===== src/rtl/vram_arbiter.sv =====
// vram_arbiter: shares the single-port video RAM between VGA scanout fetch and the CPU bus.
// Video has fixed priority. One access is issued per clock. Read data and the completion
// strobe return two cycles after the grant.
// Optional starvation guard: define VRAM_STARVE_GUARD_EN to build run_cnt, which forces one
// CPU grant after MAX_VID_RUN consecutive video grants while the CPU is waiting.

module vram_arbiter #(
  parameter int unsigned ADDR_W      = 13,
  parameter int unsigned DATA_W      = 8,
  parameter int unsigned MAX_VID_RUN = 8
) (
  input  logic              CLOCK_50,
  input  logic              KEY0_N,
  input  logic              vid_req,
  input  logic [ADDR_W-1:0] vid_addr,
  output logic              vid_gnt,
  output logic              vid_valid,
  output logic [DATA_W-1:0] vid_rdata,
  input  logic              cpu_req,
  input  logic              cpu_we,
  input  logic [ADDR_W-1:0] cpu_addr,
  input  logic [DATA_W-1:0] cpu_wdata,
  output logic              cpu_gnt,
  output logic              cpu_ack,
  output logic [DATA_W-1:0] cpu_rdata,
  output logic              ram_en,
  output logic              ram_we,
  output logic [ADDR_W-1:0] ram_addr,
  output logic [DATA_W-1:0] ram_wdata,
  input  logic [DATA_W-1:0] ram_rdata
);

  if (MAX_VID_RUN < 1) begin : g_param_check
    $error("MAX_VID_RUN must be at least 1");
  end

  typedef enum logic [1:0] {
    TagNone = 2'd0,
    TagVid  = 2'd1,
    TagCpu  = 2'd2
  } tag_e;

  tag_e tag1_q, tag1_d, tag2_q;
  logic guard_trip;

`ifdef VRAM_STARVE_GUARD_EN
  localparam int unsigned RunW = $clog2(MAX_VID_RUN + 1);
  localparam logic [RunW-1:0] RunMax = RunW'(MAX_VID_RUN);

  logic [RunW-1:0] run_cnt_q, run_cnt_d;

  // Count video wins while the CPU waits; saturate so the trip condition stays stable.
  always_comb begin
    run_cnt_d = run_cnt_q;
    if (cpu_gnt || !cpu_req) begin
      run_cnt_d = '0;
    end else if (vid_gnt && (run_cnt_q != RunMax)) begin
      run_cnt_d = run_cnt_q + 1'b1;
    end
  end

  // Starvation counter register.
  always_ff @(posedge CLOCK_50 or negedge KEY0_N) begin
    if (!KEY0_N) begin
      run_cnt_q <= '0;
    end else begin
      run_cnt_q <= run_cnt_d;
    end
  end

  assign guard_trip = (run_cnt_q == RunMax);
`else
  assign guard_trip = 1'b0;
`endif

  // Grants are combinational and forced low while reset is asserted.
  assign vid_gnt = KEY0_N & vid_req & ~guard_trip;
  assign cpu_gnt = KEY0_N & cpu_req & ~vid_gnt;

  // Tag of the access being issued this cycle.
  always_comb begin
    tag1_d = TagNone;
    if (vid_gnt) begin
      tag1_d = TagVid;
    end else if (cpu_gnt) begin
      tag1_d = TagCpu;
    end
  end

  // Issue stage: register the winning request onto the RAM port.
  always_ff @(posedge CLOCK_50 or negedge KEY0_N) begin
    if (!KEY0_N) begin
      ram_en    <= 1'b0;
      ram_we    <= 1'b0;
      ram_addr  <= '0;
      ram_wdata <= '0;
    end else begin
      ram_en <= vid_gnt | cpu_gnt;
      ram_we <= cpu_gnt & cpu_we;
      if (vid_gnt) begin
        ram_addr <= vid_addr;
      end else if (cpu_gnt) begin
        ram_addr  <= cpu_addr;
        ram_wdata <= cpu_wdata;
      end
    end
  end

  // Tag pipeline: tag2 lines up with the RAM read data one cycle after ram_en.
  always_ff @(posedge CLOCK_50 or negedge KEY0_N) begin
    if (!KEY0_N) begin
      tag1_q <= TagNone;
      tag2_q <= TagNone;
    end else begin
      tag1_q <= tag1_d;
      tag2_q <= tag1_q;
    end
  end

  assign vid_valid = (tag2_q == TagVid);
  assign cpu_ack   = (tag2_q == TagCpu);

  // RAM read data is shared; each requester qualifies it with its own strobe.
  assign vid_rdata = ram_rdata;
  assign cpu_rdata = ram_rdata;

endmodule


===== config.mk =====
export PLATFORM = ihp-sg13g2
export DESIGN_NAME = vram_arbiter
export DESIGN_NICKNAME = d
export VERILOG_FILES = /design/src/rtl/vram_arbiter.sv
export SDC_FILE = /design/constraint.sdc
export NUM_CORES = 1
export LEC_CHECK = 0
export ABC_CLOCK_PERIOD_IN_PS = 800
export BUFFER_PORTS_ARGS = -buffer_cell sg13g2_buf_2
export CAP_MARGIN = 10
export CELL_PAD_IN_SITES_DETAIL_PLACEMENT = 1
export CELL_PAD_IN_SITES_GLOBAL_PLACEMENT = 2
export CORE_MARGIN = 20
export CORE_UTILIZATION = 26
export CTS_BUF_LIST = sg13g2_buf_8
export DETAILED_ROUTE_END_ITERATION = 6
export PLACE_DENSITY = 0.87
export SYNTH_ARGS = -nofsm -noshare
export SYNTH_HDL_FRONTEND = slang
export SYNTH_SLANG_ARGS = --single-unit

===== constraint.sdc =====
create_clock -name CLOCK_50 -period 0.8 [get_ports CLOCK_50]
set_input_delay 0.08 -clock CLOCK_50 [delete_from_list [all_inputs] [get_ports CLOCK_50]]
set_output_delay 0.08 -clock CLOCK_50 [all_outputs]
set_load 0.005 [all_outputs]

Word-level counts from Yosys, hierarchy flattened

Index checks and enable logic that the tools add are counted.

$add $sub $neg: 0
Multiply operators: 0
Divide/modulo/power cells: 0
Order comparisons: 0
Equality and inequality tests: 2
Shifts and indexed selects: 0
Multiplexer cells: 4
Bitwise gates (word level): 6
Reduce and logical (&&, ||, !) cells: 2

Operator list:

| operator                                             | number |
|---|---|
| two-way mux 13 bit                                   | 2 |
| bitwise AND 1 bit                                    | 4 |
| two-way mux 2 bit                                    | 2 |
| equality test 2 x 1 -> 1 bit (second input constant) | 1 |
| equality test 2 bit (second input constant)          | 1 |
| AND reduction 2 bit                                  | 1 |
| nonzero test 2 bit                                   | 1 |
| inverter 1 bit                                       | 1 |
| bitwise OR 1 bit                                     | 1 |

Register bits: 27
Latch bits: 0
Memory bits (writable): 0
Memory bits (read-only): 0
Output and inout bits: 43
Logic and storage cells: 20
Memories kept: 0

Logic depth before layout (Yosys ltp)

Gate-level depths: netlist (run 1).

Depth after elaboration: 5
Gate-level depth with buffers: 4
Gate-level depth less buffers: 3

Worst setup path after synthesis (run 1)

No wires, ideal clock.

Path kind: in2reg
From: in vid_req
To: reg ram_wdata[0]
Arrival time: 0.510 ns
Required time: 0.678 ns
Setup slack: 0.168 ns
Cell stages on the path: 4
Cell sequence: nand2b_2 -> nor2_2 -> buf_8 -> mux2_1

Word-level cells in the longest chain between the ends: 4

RTL lines:

| element                              | line | text |
|---|---|---|
| start, declared                      | 14   | `input logic vid_req,` |
| bitwise AND 1 bit                    | 77   | `assign vid_gnt = KEY0_N & vid_req & ~guard_trip;` |
| inverter 1 bit (no source line)      | --   |  |
| bitwise AND 1 bit                    | 78   | `assign cpu_gnt = KEY0_N & cpu_req & ~vid_gnt;` |
| via cpu_gnt                          | 23   | `output logic cpu_gnt,` |
| AND reduction 2 bit (no source line) | --   |  |
| end signal, assigned                 | 104  | `ram_wdata <= cpu_wdata;` |
| end, declared                        | 29   | `output logic [DATA_W-1:0] ram_wdata,` |

The timed path passes the listed nets, and every way through them passes these cells.
A chain may end at the register's enable or synchronous reset.

Worst setup path in the final report (run 1)

From: in vid_req
To: out vid_gnt

Word-level cells in the longest chain between the ends: 1

RTL lines:

| element           | line | text |
|---|---|---|
| bitwise AND 1 bit | 77   |  |
| end, declared     | 16   | `output logic vid_gnt,` |

No other way between the ends.

==> impl_results.md, run 1 <==
* Fill cell count at 579
* Initial antenna violation count at 0
* Netlist cell types at 13
* Overall Power at 3200 uW
* Worst slew margin at 91.7%
* Grt ovf at 0
* Initial core utilization at 27.6%
* Rows at 23
* CP Launch Type: primary input
* Synth area leader: dfrbpq_1
* Input/output buffers at 65
* Final setup viols at 0
* Status: finished, final reports clean
* Die Height at 132 microns
* Max Root-Sink Buffers at 2
* Detail Placement HPWL at 4600 microns
* Yosys reg bits at 27
* Final Cycle Share at 82.2%
* Max_cap viols at 0
* CTS root buf: buf_8
* Setup Slack @ Placement at 0.0312 ns
* Yosys warns at 1
* DR vias at 996
* Ant diodes at 0
* Skew final at 0.00150 ns
* Via density at 5.41
* Worst-margin pin slew at 0.208 ns
* Die Wd at 132 microns
* TritonRoute pass-1 iters at 4
* Skew-Pair Late Insertion Delay at 0.14 ns
* CP Buf/Inv Count at 4
* Critical path data arrival time at 0.58 ns
* Slowest cell on crit path: buf_1
* Hold Buf Count CTS at 0
* Max IR drop VDD at 8.57 mV
* Full die area at 0.0174 sq mm
* Min Clock Period, post-route at 0.658 ns
* Gate Count Post-Synth at 117
* WS Path Type: in -> out
* R2r setup slk at 0.37 ns
* Core box area at 0.00793 sq mm
* Layout area overhead at 31.2%
* H-tree depth at 2
* Sequential share of the synthesized area at 60.4%
* Gates resized, CTS repair at 0
* Syn_nets at 164
* Residual DRC count at 0
* Final hold violations at 0
* CP cell instances: buf_2 -> buf_2 -> buf_1 -> and2_1 -> buf_2
* Crit. End Element: output pin
* Max Clk Rate at 1520 MHz
* Total wire length at 5340 microns
* Pins over their fanout limit at 0
* Commonest cells after routing, fill and taps aside: buf_2 (68), dfrbpq_1 (27), inv_1 (16)
* Synth area leaders: dfrbpq_1 (60%), mux2_1 (6.6%), a22oi_1 (6.4%)
* Critical-path maximum fanout at 6
* Final worst slack at 0.143 ns
* Drt initial violations at 28
* RePlAce Congestion at 0.547
* I/O Pins at 90
* Clk sinks at 27
* Share of layout cells above drive strength 1 at 41.8%
* Unrepaired setup endpoints after global routing: no
* TNS Setup at 0 ns
* Post-Synthesis Mean Instance Area at 18.7 sq um
* First-pass GRT wire length at 7910 microns
* Tap Count at 0
* CTS tree: done
* Total GRT Usage at 4.28%
* Worst path required time at 0.72 ns
* PD cells at 1110 mW/mm^2
* Critical Path Most Common Cell: buf_2
* Wire per inst at 29.0 microns
* Largest stage delay, worst path at 0.14 ns
* WHS at 0.0876 ns
* Area share of the leading cell type in the synthesized netlist at 60.4%
* Final ANT Viol Nets at 0
* Largest net degree at the start of global routing at 9
* Hold Path Class: in -> reg
* Worst path top cell family by delay: buffers and inverters
* Lkg Pwr at 0.317 uW
* CTS Buf Count at 5
* Synthesized area at 0.00219 sq mm
* Clk slew on worst S/H paths at 0.03 ns
* Max Slew Vio Count at 0
* Vias in the first global route at 1104
* Setup Fix Bufs, Post-CTS at 0
* Commonest non-fill, non-tap cell in the layout: buf_2
* Fin nets at 232
metal layers:
layer / GRT usage, % / share of wire (%) / up-vias / wire length [microns]
Metal1: - / - / 529 / -
Metal2: 10.5 / 52 / 446 / 2770
Metal4: 0.216 / 1.4 / 0 / 77
Metal3: 6.88 / 47 / 21 / 2480
Metal5: 0 / 0 / - / 0
final timing paths:
| check | from | end | cells past startpoint |
|---|---|---|---|
| hold reg to reg | tag1_q[1] | tag2_q[1] | 0 |
| hold / removal | cpu_we | ram_we | 2 |
| max in group asynchronous | KEY0_N | tag2_q[0] | 3 |
| setup reg to reg | ram_addr[8] | ram_addr[8] | 2 |
| min in group asynchronous | KEY0_N | ram_addr[0] | 2 |
| setup / recovery | vid_req | vid_gnt | 5 |
worst reg2reg max path, delay by kind of cell, from the launching register on:
family	cells	stage delay, ns
buf+inv	1	0.04
flops	1	0.18
compound gates	1	0.08
per-stage QoR:
stage / instance area [sq um] / instances / utilization (%)
6_report: 2870 / 184 / 36.2
5_1_grt: 2870 / 184 / 36.2
4_1_cts: 2870 / 184 / 36.2
3_5_place_dp: 2750 / 178 / 34.7
3_3_place_gp: 2750 / 178 / 34.7
2_1_floorplan: 2190 / 117 / -
where the power goes:
group	total (uW)	internal, uW	switching (uW)
Sequential	2040	1990	47.4
Combinational	405	234	171
Clock	756	465	291
Total	3200	2690	510
flip-flops by register name, indices dropped and copies added (netlist names):
name	flops
ram_en	1
ram_we	1
tag1_q	2
ram_addr	13
tag2_q	2
ram_wdata	8
cells in the mapped netlist, drive strengths merged:
| cell type | count |
|---|---|
| dfrbpq | 27 |
| buf | 21 |
| inv | 15 |
| nand2b | 14 |
| o21ai | 14 |
| a22oi | 13 |
| mux2 | 8 |
| and2 | 2 |
| nor2b | 2 |
| nor2 | 1 |
layout make-up:
type | instances | area [sq um] | area share (%)
multi-input combinational | 54 | 593 | 20.7
clock inverter | 1 | 5.44 | 0.190
clock buffer | 5 | 118 | 4.11
timing repair buffer | 82 | 751 | 26.2
inverter | 15 | 81.6 | 2.84
sequential | 27 | 1320 | 46.1
logic make-up (layout without fill, tap and decap cells):
family	count (synthesis)	in the layout	synth area share (%)
simple gates	19	19	8.20
buf+inv	36	103	12.5
compound gates	27	27	12.2
flops	27	27	60.4
mux	8	8	6.63
Power figures use the tool's default switching activity.
==> run 2: changes to the inputs <==
Settings changed: ABC_AREA set to 1, CORE_UTILIZATION 26 to 27, PLACE_DENSITY 0.87 to 0.88.
==> run 2 against run 1 <==
  * Sequential share of layout area fell by 4.9 points
  * Via count rose by 21%
  * Largest power group unchanged
  * Synthesized area rose by 17%
  * Critical endpoint is now cpu_gnt
  * Die area rose by 8.5%
  * Combinational power rose by 14%
  * Clock power rose by 3.8%
  * Critical path depth did not move
==> impl_results.md, run 2 <==
* Status: finished, final reports clean
* PD cells at 1030 mW/mm^2
* Syn_nets at 211
* Detail Placement HPWL at 5250 microns
* Share of layout cells above drive strength 1 at 46.6%
* Die Height at 137 microns
* CP Buf/Inv Count at 4
* Max Root-Sink Buffers at 2
* Unrepaired setup endpoints after global routing: no
* Worst-margin pin slew at 0.210 ns
* Skew-Pair Late Insertion Delay at 0.14 ns
* Final ANT Viol Nets at 0
* Crit. End Element: output pin
* Layout area overhead at 25.7%
* TritonRoute pass-1 iters at 4
* Critical Path Most Common Cell: buf_2
* Initial core utilization at 27.9%
* Worst path required time at 0.72 ns
* Total GRT Usage at 4.61%
* Critical path data arrival time at 0.62 ns
* Clk sinks at 27
* Main combinational cell family by area after synthesis: simple AND/OR/NAND/NOR gates
* Gate Count Post-Synth at 164
* CTS root buf: buf_8
* Ant diodes at 0
* Min Clock Period, post-route at 0.700 ns
* Regs by FF count: ram_addr (13), ram_wdata (8)
* Max reg flops at 13
* Synthesized area at 0.00255 sq mm
* R2r setup slk at 0.33 ns
* Total wire length at 6220 microns
* Netlist cell types at 11
* Commonest non-fill, non-tap cell in the layout: buf_2
* I/O Pins at 90
* Via density at 5.18
* Initial antenna violation count at 0
* Compound-cell area share of the yosys netlist at 2.84%
* Area share of xor/xnor cells in the synthesized design at 0%
* First-pass GRT wire length at 9510 microns
* Hold Buf Count CTS at 0
* Sequential share of the synthesized area at 51.8%
* CTS tree: done
* Mux share of post-synthesis cell area at 0%
* H-tree depth at 2
* Max_cap viols at 0
* DR vias at 1201
* Final hold violations at 0
* CP Launch Type: primary input
* DP Cell Count at 226
* Slowest cell on crit path: nand3_1
* Tap Count at 0
* Rows at 25
* Max Clk Rate at 1430 MHz
* Most frequent cell after synthesis: nand2_2
* Main synth FF type: dfrbpq_1
* Final worst slack at 0.100 ns
* Yosys reg bits at 27
* Post-synthesis simple-gate area fraction at 33.2%
* Max IR drop VDD at 18.6 mV
* Post-Synthesis Mean Instance Area at 15.6 sq um
* Commonest cells in the netlist: nand2_2 (33), nand2_1 (30), dfrbpq_1 (27), nand3_1 (27), buf_1 (17)
* Hold depth at 2
* Fill cell count at 677
* WHS at 0.0873 ns
* CP cell instances: buf_2 -> nand3_1 -> buf_1 -> inv_1 -> buf_2
* Clk slew on worst S/H paths at 0.03 ns
* Drt initial violations at 46
* Area share of the leading cell type in the synthesized netlist at 51.8%
* Worst slew margin at 91.6%
* Finished Core Util at 35.0%
* Largest stage delay, worst path at 0.16 ns
* Input/output buffers at 65
* Setup Fix Bufs, Post-CTS at 0
* Largest net degree at the start of global routing at 9
* Setup Slack @ Placement at 0.00517 ns
* Gates resized, CTS repair at 0
* Yosys warns at 1
* Synth area leaders: dfrbpq_1 (52%), nand2_2 (14%), nand3_1 (9.6%)
* Critical-path maximum fanout at 6
* Final setup viols at 0
* Pins over their fanout limit at 0
* Grt ovf at 0
* Non-Filler Instances at 232
* Full die area at 0.0188 sq mm
* Commonest cells after routing, fill and taps aside: buf_2 (67), nand2_2 (33), nand2_1 (30)
* RePlAce Congestion at 0.525
* Final Cycle Share at 87.5%
* WS Path Type: in -> out
* Reg2Reg Depth at 2
* Worst path top cell family by delay: buffers and inverters
* Hold Path Origin: cpu_we
* CTS Buf Count at 5
* Max Slew Vio Count at 0
* Core box area at 0.00916 sq mm
* Hold Path Class: in -> reg
* RR Startpoint: ram_addr[7]
* Vias in the first global route at 1360
* Synth area leader: dfrbpq_1
* Wire per inst at 26.8 microns
* Critical R2R Capture: ram_addr[7]
* Skew final at 0.00245 ns
* TNS Setup at 0 ns
* Die Wd at 137 microns
* Residual DRC count at 0
* Hold Crit Endpoint: ram_we
* Lkg Pwr at 0.369 uW
* Fin nets at 280
* Largest Register: ram_addr
==> run 2: changes by cell type after synthesis, sizes merged, moves of 2 or more <==
cell	change
a22oi	-13
and2	-2
buf	+4
inv	-4
mux2	-8
nand2	+63
nand2b	-14
nand3	+27
o21ai	-6
==> run 2: per-layer routing <==
metal | track usage, % | wire length (microns)
Metal4 | 0.0493 | 18
Metal5 | 0 | 0
Metal3 | 7.87 | 2870
Metal2 | 10.9 | 3320
==> run 2: worst max path at each step <==
stage	from	to	slack [ns]	cells after the start
4_1_cts	KEY0_N	cpu_gnt	0.08	5
3_3_place_gp	KEY0_N	ram_wdata[6]	0.04	4
5_1_grt	KEY0_N	cpu_gnt	0.02	5
6_report	KEY0_N	cpu_gnt	0.1	5
3_5_place_dp	KEY0_N	ram_addr[3]	0.005	6
2_1_floorplan	KEY0_N	ram_addr[6]	0.17	6
==> run 2: layout make-up <==
class / count / area [sq um] / share of cell area (%)
Clock inverter: 1 / 5.44 / 0.169
Multi-Input combinational cell: 101 / 922 / 28.7
Inverter: 11 / 59.9 / 1.86
Timing Repair Buffer: 87 / 784 / 24.4
Clock buffer: 5 / 118 / 3.67
Sequential cell: 27 / 1320 / 41.2
==> run 2: power breakdown <==
group          total [uW]  switching (uW)  internal (uW)
registers            2070            52.2           2020
clock network         785             319            465
logic                 461             226            235
total                3320             597           2720
==> run 2: logic make-up (layout without fill, tap and decap cells) <==
kind of cell / after synthesis / in the layout
AND/OR/NAND/NOR: 93 / 93
buffers and inverters: 36 / 104
flip-flops: 27 / 27
AO/OA/AOI/OAI: 8 / 8
==> run 2: through the flow <==
| step | power, uW | cell area [sq um] |
|---|---|---|
| 3_5_place_dp | 2570 | 3090 |
| 5_1_grt | 3460 | 3210 |
| 2_1_floorplan | 2310 | 2550 |
| 6_report | 3320 | 3210 |
| 4_1_cts | 3360 | 3210 |
| 3_3_place_gp | 2550 | 3090 |
==> run 3: changes to the inputs <==
Settings changed: MAX_ROUTING_LAYER set to Metal4.
==> run 3 against run 2 <==
  * Non-clock buffer count did not move
  * Wire length about the same
  * Flip-flop and latch count unchanged
  * Fmax is 1.1% higher
  * Sequential share of layout area did not move
  * First-iteration DRC count fell by 4.3%
  * Critical path depth stayed put
  * Die area did not move
  * Cell area is the same
  * Setup slack better by 0.0079 ns
==> impl_results.md, run 3 (same netlist as run 2, synthesis figures left out) <==
* Status: finished, final reports clean
* Overall Power at 3320 uW
* Full die area at 0.0188 sq mm
* Critical path data arrival time at 0.61 ns
* Initial antenna violation count at 0
* Residual DRC count at 0
* DR WL Metal4 at 22 microns
* Skew-Pair Late Insertion Delay at 0.14 ns
* Critical-path maximum fanout at 6
* Die Height at 137 microns
* Rows at 25
* Worst path top cell family by delay: buffers and inverters
* Ant diodes at 0
* Crit. End Element: output pin
* Max Root-Sink Buffers at 2
* Max Clk Rate at 1440 MHz
* Final hold violations at 0
* CTS Buf Count at 5
* Metal3 routed WL at 2870 microns
* Min Clock Period, post-route at 0.692 ns
* CTS root buf: buf_8
* Max Slew Vio Count at 0
* Cell area after layout at 0.00321 sq mm
* Pins over their fanout limit at 0
* WS Path Type: in -> out
* Critical Path Most Common Cell: buf_2
* Slowest cell on crit path: nand3_1
* Worst-margin pin slew at 0.212 ns
* Total GRT Usage at 6.42%
* Detail Placement HPWL at 5250 microns
* Max Used Layer: Metal4
* Gates resized, CTS repair at 0
* Core box area at 0.00916 sq mm
* Max_cap viols at 0
* Fin nets at 280
* Largest Register: ram_addr
* TritonRoute pass-1 iters at 4
* CP Launch Type: primary input
* Via density at 5.15
* Largest stage delay, worst path at 0.16 ns
* Largest net degree at the start of global routing at 9
* First-pass GRT wire length at 9540 microns
* Wire per inst at 26.8 microns
* TNS Setup at 0 ns
* Final Cycle Share at 86.5%
* Setup Fix Bufs, Post-CTS at 0
* Drt initial violations at 44
* PD cells at 1030 mW/mm^2
* Worst path required time at 0.72 ns
* Tap Count at 0
* Max IR drop VDD at 18.7 mV
* Final setup viols at 0
* CP Buf/Inv Count at 4
* Worst slew margin at 91.5%
* H-tree depth at 2
* Clk slew on worst S/H paths at 0.03 ns
* Clk sinks at 27
* Input/output buffers at 65
* Hold Buf Count CTS at 0
* Vias in the first global route at 1371
* Final ANT Viol Nets at 0
* CP cell instances: buf_2 -> nand3_1 -> buf_1 -> inv_1 -> buf_2
* Routed Metal2 length at 3310 microns
* Hold Path Class: in -> reg
* Unrepaired setup endpoints after global routing: no
* Total wire length at 6210 microns
* CTS tree: done
* Share of layout cells above drive strength 1 at 46.6%
* DR vias at 1195
* I/O Pins at 90
* Commonest non-fill, non-tap cell in the layout: buf_2
* Regs by FF count: ram_addr (13), ram_wdata (8)
* Skew final at 0.00266 ns
* Layout area overhead at 25.7%
* Initial core utilization at 27.9%
* Dpl cell area at 0.00309 sq mm
* Commonest cells after routing, fill and taps aside: buf_2 (67), nand2_2 (33), nand2_1 (30)
* Grt ovf at 0
* Max reg flops at 13
* Die Wd at 137 microns
* Lkg Pwr at 0.369 uW
* RePlAce Congestion at 0.651
[run 3: area by class of cell]
cell class / instances / area (sq um)
clock buffers: 5 / 118
clock inverters: 1 / 5.44
fillers: 677 / 5950
inverters: 11 / 59.9
multi-input cells: 101 / 922
flip-flops and latches: 27 / 1320
repair buffers: 87 / 784
[run 3: power by group]
part	switching, uW	internal (uW)
combinational	226	235
sequential	53.0	2020
clock	321	466
[run 3: path summary, 6_finish.rpt]
path | startpoint | to | slack [ns] | depth (start not counted)
min in group asynchronous | KEY0_N | ram_addr[6] | 0.26 | 2
worst max register to register | ram_addr[7] | ram_addr[7] | 0.33 | 2
worst min-delay path | cpu_we | ram_we | 0.09 | 2
worst max-delay path | KEY0_N | cpu_gnt | 0.11 | 5
max in group asynchronous | KEY0_N | ram_addr[1] | 0.20 | 4
worst min register to register | tag1_q[0] | tag2_q[0] | 0.19 | 0
[run 3: metal layers]
| layer | vias to the layer above | track usage [%] |
|---|---|---|
| Metal5 | - | - |
| Metal4 | 0 | 0.0493 |
| Metal1 | 661 | - |
| Metal3 | 6 | 7.87 |
| Metal2 | 528 | 10.8 |
[run 3: per-stage QoR]
| step | setup slack [ns] | hold slack, ns | instances | util, % |
|---|---|---|---|---|
| floorplan | 0.175 | 0.170 | 164 | - |
| detailed placement | 0.00517 | 0.160 | 226 | 33.7 |
| finish | 0.108 | 0.0877 | 232 | 35.0 |
| global route | 0.0169 | 0.0780 | 232 | 35.0 |
| global placement | 0.0423 | 0.160 | 226 | 33.7 |
| CTS | 0.0787 | 0.0809 | 232 | 35.0 |
